**src/rtl/hdc_assoc_search_if.sv**
```systemverilog
// Query/ROM/result bundle for the HDC associative-search stage.
// master: search stage side; slave: query source, ROM and result sink.
interface hdc_assoc_search_if #(
  parameter int FRAME_WIDTH = 64,
  parameter int CLASS_W     = 3,
  parameter int FIDX_W      = 2,
  parameter int DIST_W      = 8
);
  logic                   q_valid;
  logic                   q_ready;
  logic [FRAME_WIDTH-1:0] q_frame;
  logic [CLASS_W-1:0]     frame_id;
  logic [FIDX_W-1:0]      frame_index;
  logic [FRAME_WIDTH-1:0] class_vec_in;
  logic                   res_valid;
  logic                   res_ready;
  logic [CLASS_W-1:0]     res_class;
  logic [DIST_W-1:0]      res_dist;

  modport master (
    input  q_valid, q_frame, class_vec_in, res_ready,
    output q_ready, frame_id, frame_index,
    output res_valid, res_class, res_dist
  );

  modport slave (
    output q_valid, q_frame, class_vec_in, res_ready,
    input  q_ready, frame_id, frame_index,
    input  res_valid, res_class, res_dist
  );
endinterface

```
**src/rtl/hdc_assoc_search.sv**
```systemverilog
// Buffers a query hypervector, sweeps class_vec_gen, reports min-Hamming class.
// Ports: clk, rst (sync, active-high), bus (hdc_assoc_search_if.master).
module hdc_assoc_search #(
  parameter int FRAME_WIDTH = 64,
  parameter int NUM_FRAMES  = 3,
  parameter int NUM_CLASSES = 8,
  parameter int CLASS_W     = 3,
  parameter int FIDX_W      = 2,
  parameter int DIST_W      = 8
) (
  input logic              clk,
  input logic              rst,
  hdc_assoc_search_if.master bus
);

  typedef enum logic [1:0] {
    S_LOAD,
    S_SEARCH,
    S_DONE
  } state_t;

  localparam logic [FIDX_W-1:0] LAST_F =
    FIDX_W'(NUM_FRAMES - 1);
  localparam logic [CLASS_W-1:0] LAST_C =
    CLASS_W'(NUM_CLASSES - 1);

  state_t                 r_state;
  state_t                 w_next;
  logic [FIDX_W-1:0]      r_load_cnt;
  logic [FRAME_WIDTH-1:0] r_qbuf [NUM_FRAMES];
  logic [CLASS_W-1:0]     r_cls;
  logic [FIDX_W-1:0]      r_fidx;
  logic [DIST_W-1:0]      r_acc;
  logic [DIST_W-1:0]      r_best_dist;
  logic [CLASS_W-1:0]     r_best_class;

  logic [FRAME_WIDTH-1:0] w_x;
  logic [DIST_W-1:0]      w_pop;
  logic [DIST_W-1:0]      w_dist;
  logic                   w_last_f;
  logic                   w_q_acc;

  assign w_last_f = (r_fidx == LAST_F);
  assign w_q_acc  = (r_state == S_LOAD) &&
                    bus.q_valid && !rst;

  // ROM data arrives in the same cycle as the address.
  always_comb begin
    w_x   = r_qbuf[r_fidx] ^ bus.class_vec_in;
    w_pop = '0;
    for (int i = 0; i < FRAME_WIDTH; i++)
      w_pop = w_pop + DIST_W'(w_x[i]);
    w_dist = r_acc + w_pop;
  end

  always_ff @(posedge clk) begin
    if (rst) r_state <= S_LOAD;
    else     r_state <= w_next;
  end

  always_comb begin
    w_next = r_state;
    unique case (r_state)
      S_LOAD:
        if (bus.q_valid && r_load_cnt == LAST_F)
          w_next = S_SEARCH;
      S_SEARCH:
        if (r_cls == LAST_C && w_last_f)
          w_next = S_DONE;
      S_DONE:
        if (bus.res_ready)
          w_next = S_LOAD;
      default: w_next = S_LOAD;
    endcase
  end

  // Outputs are forced low during reset so nothing
  // leaks out before the state register settles.
  always_comb begin
    bus.q_ready     = 1'b0;
    bus.frame_id    = '0;
    bus.frame_index = '0;
    bus.res_valid   = 1'b0;
    bus.res_class   = '0;
    bus.res_dist    = '0;
    if (!rst) begin
      unique case (r_state)
        S_LOAD: bus.q_ready = 1'b1;
        S_SEARCH: begin
          bus.frame_id    = r_cls;
          bus.frame_index = r_fidx;
        end
        S_DONE: begin
          bus.res_valid = 1'b1;
          bus.res_class = r_best_class;
          bus.res_dist  = r_best_dist;
        end
        default: ;
      endcase
    end
  end

  always_ff @(posedge clk) begin
    if (w_q_acc)
      r_qbuf[r_load_cnt] <= bus.q_frame;
  end

  always_ff @(posedge clk) begin
    if (rst) begin
      r_load_cnt   <= '0;
      r_cls        <= '0;
      r_fidx       <= '0;
      r_acc        <= '0;
      r_best_dist  <= '0;
      r_best_class <= '0;
    end else begin
      unique case (r_state)
        S_LOAD: begin
          if (bus.q_valid) begin
            r_load_cnt <= r_load_cnt + FIDX_W'(1);
            if (r_load_cnt == LAST_F) begin
              r_cls        <= '0;
              r_fidx       <= '0;
              r_acc        <= '0;
              r_best_dist  <= '1;
              r_best_class <= '0;
            end
          end
        end
        S_SEARCH: begin
          if (!w_last_f) begin
            r_acc  <= w_dist;
            r_fidx <= r_fidx + FIDX_W'(1);
          end else begin
            // Strict compare: ties keep the lower class.
            if (w_dist < r_best_dist) begin
              r_best_dist  <= w_dist;
              r_best_class <= r_cls;
            end
            r_acc  <= '0;
            r_fidx <= '0;
            r_cls  <= r_cls + CLASS_W'(1);
          end
        end
        S_DONE: begin
          if (bus.res_ready)
            r_load_cnt <= '0;
        end
        default: ;
      endcase
    end
  end

endmodule

```
**src/flat_wrapper.sv**
```systemverilog
// flat-port wrapper written by rule: the top's interface ports become plain ports
module hdc_assoc_search_flat 
#(
  parameter int FRAME_WIDTH = 64,
  parameter int NUM_FRAMES  = 3,
  parameter int NUM_CLASSES = 8,
  parameter int CLASS_W     = 3,
  parameter int FIDX_W      = 2,
  parameter int DIST_W      = 8
)
  (clk, rst, bus_q_valid, bus_q_frame, bus_class_vec_in, bus_res_ready, bus_q_ready, bus_frame_id, bus_frame_index, bus_res_valid, bus_res_class, bus_res_dist);
  hdc_assoc_search_if #(.FRAME_WIDTH(FRAME_WIDTH), .CLASS_W(CLASS_W), .FIDX_W(FIDX_W), .DIST_W(DIST_W)) bus_i ();
  input logic clk;
  input logic rst;
  input wire logic [$bits(bus_i.q_valid)-1:0] bus_q_valid;
  input wire logic [$bits(bus_i.q_frame)-1:0] bus_q_frame;
  input wire logic [$bits(bus_i.class_vec_in)-1:0] bus_class_vec_in;
  input wire logic [$bits(bus_i.res_ready)-1:0] bus_res_ready;
  output wire logic [$bits(bus_i.q_ready)-1:0] bus_q_ready;
  output wire logic [$bits(bus_i.frame_id)-1:0] bus_frame_id;
  output wire logic [$bits(bus_i.frame_index)-1:0] bus_frame_index;
  output wire logic [$bits(bus_i.res_valid)-1:0] bus_res_valid;
  output wire logic [$bits(bus_i.res_class)-1:0] bus_res_class;
  output wire logic [$bits(bus_i.res_dist)-1:0] bus_res_dist;
  assign bus_i.q_valid = bus_q_valid;
  assign bus_i.q_frame = bus_q_frame;
  assign bus_i.class_vec_in = bus_class_vec_in;
  assign bus_i.res_ready = bus_res_ready;
  assign bus_q_ready = bus_i.q_ready;
  assign bus_frame_id = bus_i.frame_id;
  assign bus_frame_index = bus_i.frame_index;
  assign bus_res_valid = bus_i.res_valid;
  assign bus_res_class = bus_i.res_class;
  assign bus_res_dist = bus_i.res_dist;
  hdc_assoc_search #(.FRAME_WIDTH(FRAME_WIDTH), .NUM_FRAMES(NUM_FRAMES), .NUM_CLASSES(NUM_CLASSES), .CLASS_W(CLASS_W), .FIDX_W(FIDX_W), .DIST_W(DIST_W)) u_core (.clk(clk), .rst(rst), .bus(bus_i));
endmodule
```
**config.mk**
```make
export PLATFORM = asap7
export DESIGN_NAME = hdc_assoc_search_flat
export DESIGN_NICKNAME = d
export VERILOG_FILES = /design/src/rtl/hdc_assoc_search_if.sv /design/src/rtl/hdc_assoc_search.sv /design/src/flat_wrapper.sv
export SDC_FILE = /design/constraint.sdc
export NUM_CORES = 1
export LEC_CHECK = 0
export BUFFER_PORTS_ARGS = -buffer_cell BUFx2_ASAP7_75t_R
export CAP_MARGIN = 20
export CORE_AREA = 1 1 18.1 18.3
export CORNER = WC
export DETAILED_ROUTE_END_ITERATION = 10
export DIE_AREA = 0 0 19.1 19.3
export HOLD_SLACK_MARGIN = 3.0
export PLACE_DENSITY = 0.87
export SLEW_MARGIN = 25
export SYNTH_ARGS = -nofsm -noshare
export SYNTH_HDL_FRONTEND = slang
export SYNTH_SLANG_ARGS = --single-unit
```
**constraint.sdc**
```tcl
# times in ps, capacitances in fF
create_clock -name clk -period 5570 [get_ports clk]
set_input_delay 278.5 -clock clk [delete_from_list [all_inputs] [get_ports clk]]
set_output_delay 278.5 -clock clk [all_outputs]
set_load 10 [all_outputs]
```
==> flow_summary.ini, run 1 <==
[clock_network]
cts_resized = 0
cts_made_buffers = 27
cts_tree = built
path_clk_slew_ps = 23
ctsHoldBuffers = 0
worst_skew_pair.late_latency_ps = 145
cts_htree_levels = 1
clock_path_buffers = 3
numClockSinks = 222
post-cts-setup-buffers = 0
root_buffer = BUFx4

[worst_setup_path]
cpMostUsedCell = FAx1
rr_worst_depth = 31
path_delay_family = adder cells
path_class = flip-flop to flip-flop
crit_slowest_cell = FAx1
cp_num_buf_inv = 4
critPathCaptureType = flip-flop
crit_path_max_fanout = 70
worst-path-stages = 31
r2r-end = u_core.r_best_class[0]
required_ps = 5701
setup.worst_path.start_class = flip-flop
cp.arrival_ps = 2493
rrSetupSlack_ps = 3209
max_stage_delay_ps = 199

[sta]
tns_ps = 0
worst_pin_slew_ps = 254
drv_slew = 0
timing.slew.headroom_pct = 20.7
fmax_mhz = 424
period_minus_slack_ps = 2361
fin_skew_ps = 12.4
setup_viol = 0
hold_viol_final = 0
rsz0062_at_grt = no
final.period_utilization_pct = 42.4
hold-worst-slack_ps = 106

[routing]
totalWireLength_um = 3330
via_per_inst = 7.04
drc = 0
drt_iter0_drc = 303
drt_pass1_iterations = 4
antenna_left = 0
wl_per_cell_um = 1.92
vias = 12208

[floorplanning]
die_w_um = 19.1
io_pins = 150
dieArea_um2 = 369
std_cell_rows = 63
floorplan.initialDensity_pct = 64.0
die_h_um = 19.3
core_area_um2 = 290

[logic_synthesis]
synthFlopType = DFFHQNx1
yosysWarnings = 1
synth_top_area_share_pct = 34.8
ys_seq_elements = 222
synthesis.area_um2 = 186
synth_top_cell_by_area = DFFHQNx1
synth_nets = 1668
ys_seq_area_share_pct = 34.8
synth_area_leaders = DFFHQNx1 35%, NOR2x1 11%, AO21x1 9.4%
ys_types = 36
synthCells = 1479
async_flop_share_pct = 0
synth_area_per_cell_um2 = 0.126

[outcome]
outcome = completed

[cells_and_area]
multi_input_area_um2 = 105
nets = 1782
n_antenna_cell = 0
syn_to_final_growth_pct = 9.77
layout.area.seq_um2 = 64.8
nFillCells = 1401
drive_gt1_share_pct = 31.4

[job]
maxCapViolations = 0

[min_path]
min_path_cells = 2
hp-start = u_core.r_qbuf[2][60]
hold_class = flip-flop to flip-flop
holdPathEnd = u_core.r_qbuf[2][60]

[place]
gp_congestion = 0.562
place_hpwl_um = 2470
io_buffers = 149

[grt]
grtUsageTotal_pct = 10.9
grt_pass1_wl_um = 5380
grt_pass1_vias = 11649
grt_max_degree = 87
grt_overflow = 0
## placed cells by master, fill, tap and decap left out, drive strengths merged, types with 8 or more instances in the layout
master / n
AND2: 16
AND3: 10
AO21: 200
AOI21: 8
AOI221: 9
BUF: 219
DFFHQN: 222
FA: 57
INV: 215
MAJ: 11
NAND2: 78
NOR2: 232
OA21: 73
OA211: 76
OAI21: 9
OAI22: 8
OR2: 8
OR3: 19
OR4: 12
XNOR2: 66
XOR2: 24
## worst register-to-register path: cells and delay by family (launching register included)
kind / cells / stage delay (ps)
AO/OA/AOI/OAI: 8 / 427
flip-flops: 1 / 132
buffers and inverters: 4 / 235
AND/OR/NAND/NOR: 6 / 299
XOR/XNOR: 3 / 167
adder cells (fa/ha/maj): 10 / 1089
## metrics by stage
stage          utilization [%]  setup WS [ps]  area [um^2]  std cells
2_1_floorplan                -           3471          186       1479
3_3_place_gp              67.1           3238          195       1675
3_5_place_dp              67.2           3190          195       1680
4_1_cts                   69.4           3182          202       1725
5_1_grt                   70.3           3136          204       1735
6_report                  70.3           3209          204       1735
## how the worst max path moves through the flow
stage | end | slack (ps)
detailed placement | u_core.r_best_class[0] | 3190
CTS | u_core.r_best_class[0] | 3182
finish | u_core.r_best_class[0] | 3209
floorplan | u_core.r_best_class[0] | 3471
global route | u_core.r_best_class[0] | 3136
global placement | u_core.r_best_class[0] | 3238
## cells by family (layout without fill, tap and decap cells)
kind of cell               Yosys count  count (layout)  share of synthesized area [%]
AOI/OAI and AO/OA                  404             404                           22.8
xor gates and xnor gates            90              90                           7.78
adders and majority gates           68              68                           7.04
buffers and inverters              304             434                           8.71
DFF                                222             222                           34.8
and+or+nand+nor                    391             391                           18.9
## synth_stat cells, types with 4 or more instances
library cell	instances
AND2x2	16
AND3x1	10
AND4x1	6
AO21x1	200
AO31x2	5
AOI211x1	4
AOI21x1	8
AOI221x1	9
BUFx2	87
DFFHQNx1	222
FAx1	57
INVx1	213
MAJx2	11
NAND2x1	78
NOR2x1	232
NOR3x1	6
OA211x2	76
OA21x2	73
OAI21x1	9
OAI22x1	8
OR2x2	8
OR3x1	19
OR4x1	12
XNOR2x2	65
XOR2x2	24
## state kept, by name, indices dropped and copies added, names as in the netlist, named ones only
register	count
u_core.r_acc	8
u_core.r_best_class	3
u_core.r_best_dist	8
u_core.r_cls	3
u_core.r_fidx	2
u_core.r_load_cnt	2
u_core.r_qbuf	192
u_core.r_state	2
## layout make-up
cell class,count,area share (%)
Timing Repair Buffer,176,7.28
Multi-Input combinational cell,953,51.4
Inverter,213,4.57
Clock inverter,2,0.0715
Tap cell,126,1.80
Sequential cell,222,31.8
Clock buffer,43,3.08
## per-layer routing
metal | routed length (um) | share of wire (%) | track usage, %
M7 | 0 | 0 | 0
M6 | 0 | 0 | 0
M5 | 122 | 3.7 | 2.51
M4 | 334 | 10 | 2.50
M3 | 1650 | 50 | 22.8
M2 | 1210 | 36 | 25.2
Power of run 1 is left out: the tool's default activity adds up to more than one toggle a clock period on the data nets, which glitch-free logic cannot reach.
==> run 2, diff against run 1 <==
- ABC_AREA: not set -> 1
- CORE_AREA: 1 1 18.1 18.3 -> 1 1 18.5 18.7
- DIE_AREA: 0 0 19.1 19.3 -> 0 0 19.5 19.7
- PLACE_DENSITY: 0.87 -> 0.82
- clock period: 5570 -> 2460 ps (I/O delays scaled with it)
==> flow_summary.ini, run 2 <==
[worst_setup_path]
critPathCaptureType = flip-flop
setup.worst_path.start_class = flip-flop
max_stage_delay_ps = 175
cp.arrival_ps = 2292
required_ps = 2578
cpMostUsedCell = FAx1
crit_path_max_fanout = 31
path_class = flip-flop to flip-flop
crit_slowest_cell = DFFHQNx3

[routing]
wl_per_cell_um = 2.06
dr_wl_m4_um = 349
totalWireLength_um = 3480
vias = 11890
drt_pass1_iterations = 6
via_per_inst = 7.05
wl_m2_um = 1270
antenna_left = 0
drt_iter0_drc = 276
m3_length_um = 1700
drc = 0

[floorplanning]
core_area_um2 = 306
die_w_um = 19.5
die_h_um = 19.7
dieArea_um2 = 384
std_cell_rows = 65
io_pins = 150
floorplan.initialDensity_pct = 59.3

[cells_and_area]
top_register = u_core.r_qbuf
layout_common_cells = 333 x AO21x1, 220 x DFFHQNx1, 219 x NOR2x1
nets = 1724
layout.area.seq_um2 = 64.8
drive_gt1_share_pct = 29.9
nFillCells = 1607
largest_reg_flops = 192
largest_registers = u_core.r_qbuf (192), u_core.r_acc (8), u_core.r_best_dist (8)
syn_to_final_growth_pct = 11.4
final_common_cell = AO21x1
n_antenna_cell = 0
multi_input_area_um2 = 105
final_area_um2 = 202

[sta]
final.period_utilization_pct = 88.4
drv_slew = 0
period_minus_slack_ps = 2174
tns_ps = 0
timing.slew.headroom_pct = 25.9
fin_skew_ps = 13.8
setup_viol = 0
fmax_mhz = 460
hold_viol_final = 0
worst_pin_slew_ps = 237
rsz0062_at_grt = no

[grt]
grtUsageTotal_pct = 10.9
grt_max_degree = 75
grt_overflow = 0
grt_pass1_wl_um = 5520
grt_pass1_vias = 11349

[job]
maxCapViolations = 0

[clock_network]
numClockSinks = 222
cts_made_buffers = 28
clock_path_buffers = 3
path_clk_slew_ps = 24
cts_htree_levels = 1
worst_skew_pair.late_latency_ps = 149
cts_tree = built
root_buffer = BUFx4
post-cts-setup-buffers = 0

[min_path]
hold_class = primary input to flip-flop

[logic_synthesis]
synthesis.area_um2 = 181
synthCells = 1396
synthFlopType = DFFHQNx1
yosysWarnings = 1
async_flop_share_pct = 0
synth_top_cell_by_area = DFFHQNx1
post-synth-top-count-cell = AO21x1
ys_seq_elements = 222
synth_area_leaders = DFFHQNx1 36%, AO21x1 16%, NOR2x1 11%
ys_seq_area_share_pct = 35.7
yosys-top-cells-count = 333 x AO21x1, 222 x DFFHQNx1, 219 x NOR2x1, 111 x INVx1, 81 x BUFx2
synth_top_area_share_pct = 35.7
ys_types = 36
synth_nets = 1585
synth_area_per_cell_um2 = 0.130

[place]
placed_cell_area_um2 = 191
gp_congestion = 0.560
place_hpwl_um = 2530
io_buffers = 149

[outcome]
outcome = completed
run 2: cell types whose count changed after synthesis, moves of 12 or more:
cell	delta
AO21x1	+133
INVx1	-102
OA211x2	-72
NAND2x1	-49
OAI21x1	+28
AND3x1	+21
AOI21x1	+17
NOR2x2	+17
XOR2x2	+16
XNOR2x2	-15
NOR2x1	-13
OR4x1	-12
run 2: layout make-up:
class                      instances  area share, %
clock buffer                      50           3.42
clock inverter                     1         0.0361
inverter                         115           2.55
multi-input combinational        973           51.9
sequential                       222           32.1
tap                              130           1.88
timing repair buffer             195           8.15
run 2: critical path: cells and delay by family (launching register included):
family | cells | cell delay (ps)
AOI/OAI and AO/OA | 9 | 290
xor gates and xnor gates | 1 | 58
DFF | 1 | 175
buffers and inverters | 10 | 385
and+or+nand+nor | 8 | 213
adders and majority gates | 9 | 997
run 2: what timing repair did:
item	CTS	global route
gates resized for setup	0	0
endpoints found under the hold margin	2	56
hold buffers	1	23
run 2: per-layer routing:
metal	share of wire (%)	vias to the layer above	global-route usage [%]
M4	10	135	2.36
M7	0	-	0
M2	37	6406	25.1
M3	49	638	22.5
M1	-	4711	-
M5	4.4	0	3.01
M6	0	0	0
run 2: logic make-up after synthesis:
group           Yosys count  synth area share [%]
fa+ha+maj                57                  6.41
xor+xnor                 92                  8.15
compound gates          478                  25.0
simple gates            346                  18.2
flops                   222                  35.7
buf+inv                 201                  6.52
run 2: worst paths after layout:
| kind | cells after the start | end | startpoint | slack, ps |
|---|---|---|---|---|
| max | 37 | u_core.r_best_dist[2] | flip-flop | 286 |
| min | 2 | u_core.r_qbuf[2][17] | bus_q_frame[17] | 13 |
| max reg2reg | 37 | u_core.r_best_dist[2] | flip-flop | 286 |
| min reg2reg | 1 | flip-flop | u_core.r_fidx[0] | 103 |
run 2: metrics by stage:
stage	utilization, %	setup WS (ps)	hold WS [ps]	std cells
2_1_floorplan	-	696	97.4	1396
3_3_place_gp	62.3	313	102	1601
3_5_place_dp	62.4	269	103	1603
4_1_cts	64.7	258	6.02	1655
5_1_grt	66.0	181	3.09	1686
6_report	66.0	286	12.7	1686
Power of run 2 is left out for the same reason.
==> run 3, diff against run 2 <==
- CORE_AREA: 1 1 18.5 18.7 -> 1 1 17 20.4
- DIE_AREA: 0 0 19.5 19.7 -> 0 0 18 21.4
==> flow_summary.ini, run 3 (synthesis results as in run 2) <==
[sta]
setup_ws_ps = 259
setup_viol = 0
worst_pin_slew_ps = 232
rsz0062_at_grt = no
timing.slew.headroom_pct = 27.6
period_minus_slack_ps = 2201
final.period_utilization_pct = 89.5
hold_viol_final = 0
drv_slew = 0
fin_skew_ps = 11.7
tns_ps = 0
fmax_mhz = 454

[floorplanning]
dieArea_um2 = 385
std_cell_rows = 71
floorplan.initialDensity_pct = 59.4
core_area_um2 = 305
die_h_um = 21.4
die_w_um = 18
io_pins = 150

[worst_setup_path]
max_stage_delay_ps = 180
crit_slowest_cell = DFFHQNx3
setup.worst_path.start_class = flip-flop
crit_path_max_fanout = 31
cpMostUsedCell = FAx1
path_class = flip-flop to flip-flop
critPathCaptureType = flip-flop
required_ps = 2578
cp.arrival_ps = 2320

[cells_and_area]
largest_registers = u_core.r_qbuf (192), u_core.r_acc (8), u_core.r_best_dist (8)
top_register = u_core.r_qbuf
syn_to_final_growth_pct = 11.9
layout_common_cells = 333 x AO21x1, 220 x DFFHQNx1, 219 x NOR2x1
largest_reg_flops = 192
nets = 1732
drive_gt1_share_pct = 30.2
final_common_cell = AO21x1
n_antenna_cell = 0
final_area_um2 = 203

[clock_network]
worst_skew_pair.late_latency_ps = 146
clock_path_buffers = 3
root_buffer = BUFx4
numClockSinks = 222
path_clk_slew_ps = 24
cts_tree = built
cts_resized = 0
cts_made_buffers = 27
cts_htree_levels = 1
post-cts-setup-buffers = 0

[grt]
grt_overflow = 0
grt_pass1_vias = 11160
grt_max_degree = 91
grtUsageTotal_pct = 11.0
grt_pass1_wl_um = 5540

[routing]
totalWireLength_um = 3500
drt_iter0_drc = 306
antenna_left = 0
drc = 0
vias = 11885
via_per_inst = 6.97
wl_per_cell_um = 2.05
drt_pass1_iterations = 4

[min_path]
hold_class = primary input to flip-flop

[place]
dp_slack_ps = 261
place_hpwl_um = 2560
placed_cell_area_um2 = 191
gp_congestion = 0.565
io_buffers = 149

[job]
maxCapViolations = 0

[outcome]
outcome = completed
-- run 3: cell types whose count changed in the layout (fill, tap and decap cells not counted), moves of 2 or more --
| cell | previous run | this run |
|---|---|---|
| BUFx10 | 2 | 4 |
| BUFx4f | 6 | 8 |
| BUFx2 | 191 | 197 |
| BUFx3 | 4 | 2 |
| BUFx5 | 5 | 3 |
| INVx3 | 3 | 5 |
| BUFx6f | 0 | 2 |
-- run 3: timing repair --
action | in CTS | in global routing
endpoints found under the hold margin | 2 | 72
endpoints found under the setup margin | 0 | 0
hold buffers | 1 | 31
-- run 3: stage by stage --
step,util [%],std cells,hold slack [ps]
6_report,66.5,1706,14.0
5_1_grt,66.5,1706,3.04
4_1_cts,65.0,1667,6.64
3_5_place_dp,62.7,1616,103
3_3_place_gp,62.6,1614,102
2_1_floorplan,-,1396,97.4
-- run 3: critical path: cells and delay by family (launching register included) --
family / cells / cell delay, ps
simple gates: 8 / 237
fa+ha+maj: 9 / 970
buf+inv: 9 / 439
xor+xnor: 1 / 58
compound gates: 9 / 257
flops: 1 / 180
-- run 3: path summary, 6_finish.rpt --
| path | start | to | slack (ps) | cells past startpoint |
|---|---|---|---|---|
| worst max register to register | flip-flop | u_core.r_best_dist[7] | 259 | 36 |
| worst min register to register | u_core.r_qbuf[1][50] | u_core.r_qbuf[1][50] | 105 | 2 |
| worst max-delay path | flip-flop | u_core.r_best_dist[7] | 259 | 36 |
| worst min-delay path | bus_q_frame[54] | u_core.r_qbuf[0][54] | 14 | 2 |
-- run 3: final cells by class --
type	instances	area, um^2
clock buffer	47	6.71
multi-input combinational	973	105
clock inverter	3	0.219
timing repair buffer	204	17.1
fill	1551	102
inverter	115	5.16
sequential	222	64.8
tap	142	4.14
-- run 3: per-layer routing --
layer,GRT usage (%),wire length [um]
M4,2.51,343
M7,0,0
M6,0,3
M5,2.83,119
M3,23.1,1770
M2,24.8,1260
Power of run 3 is left out for the same reason.
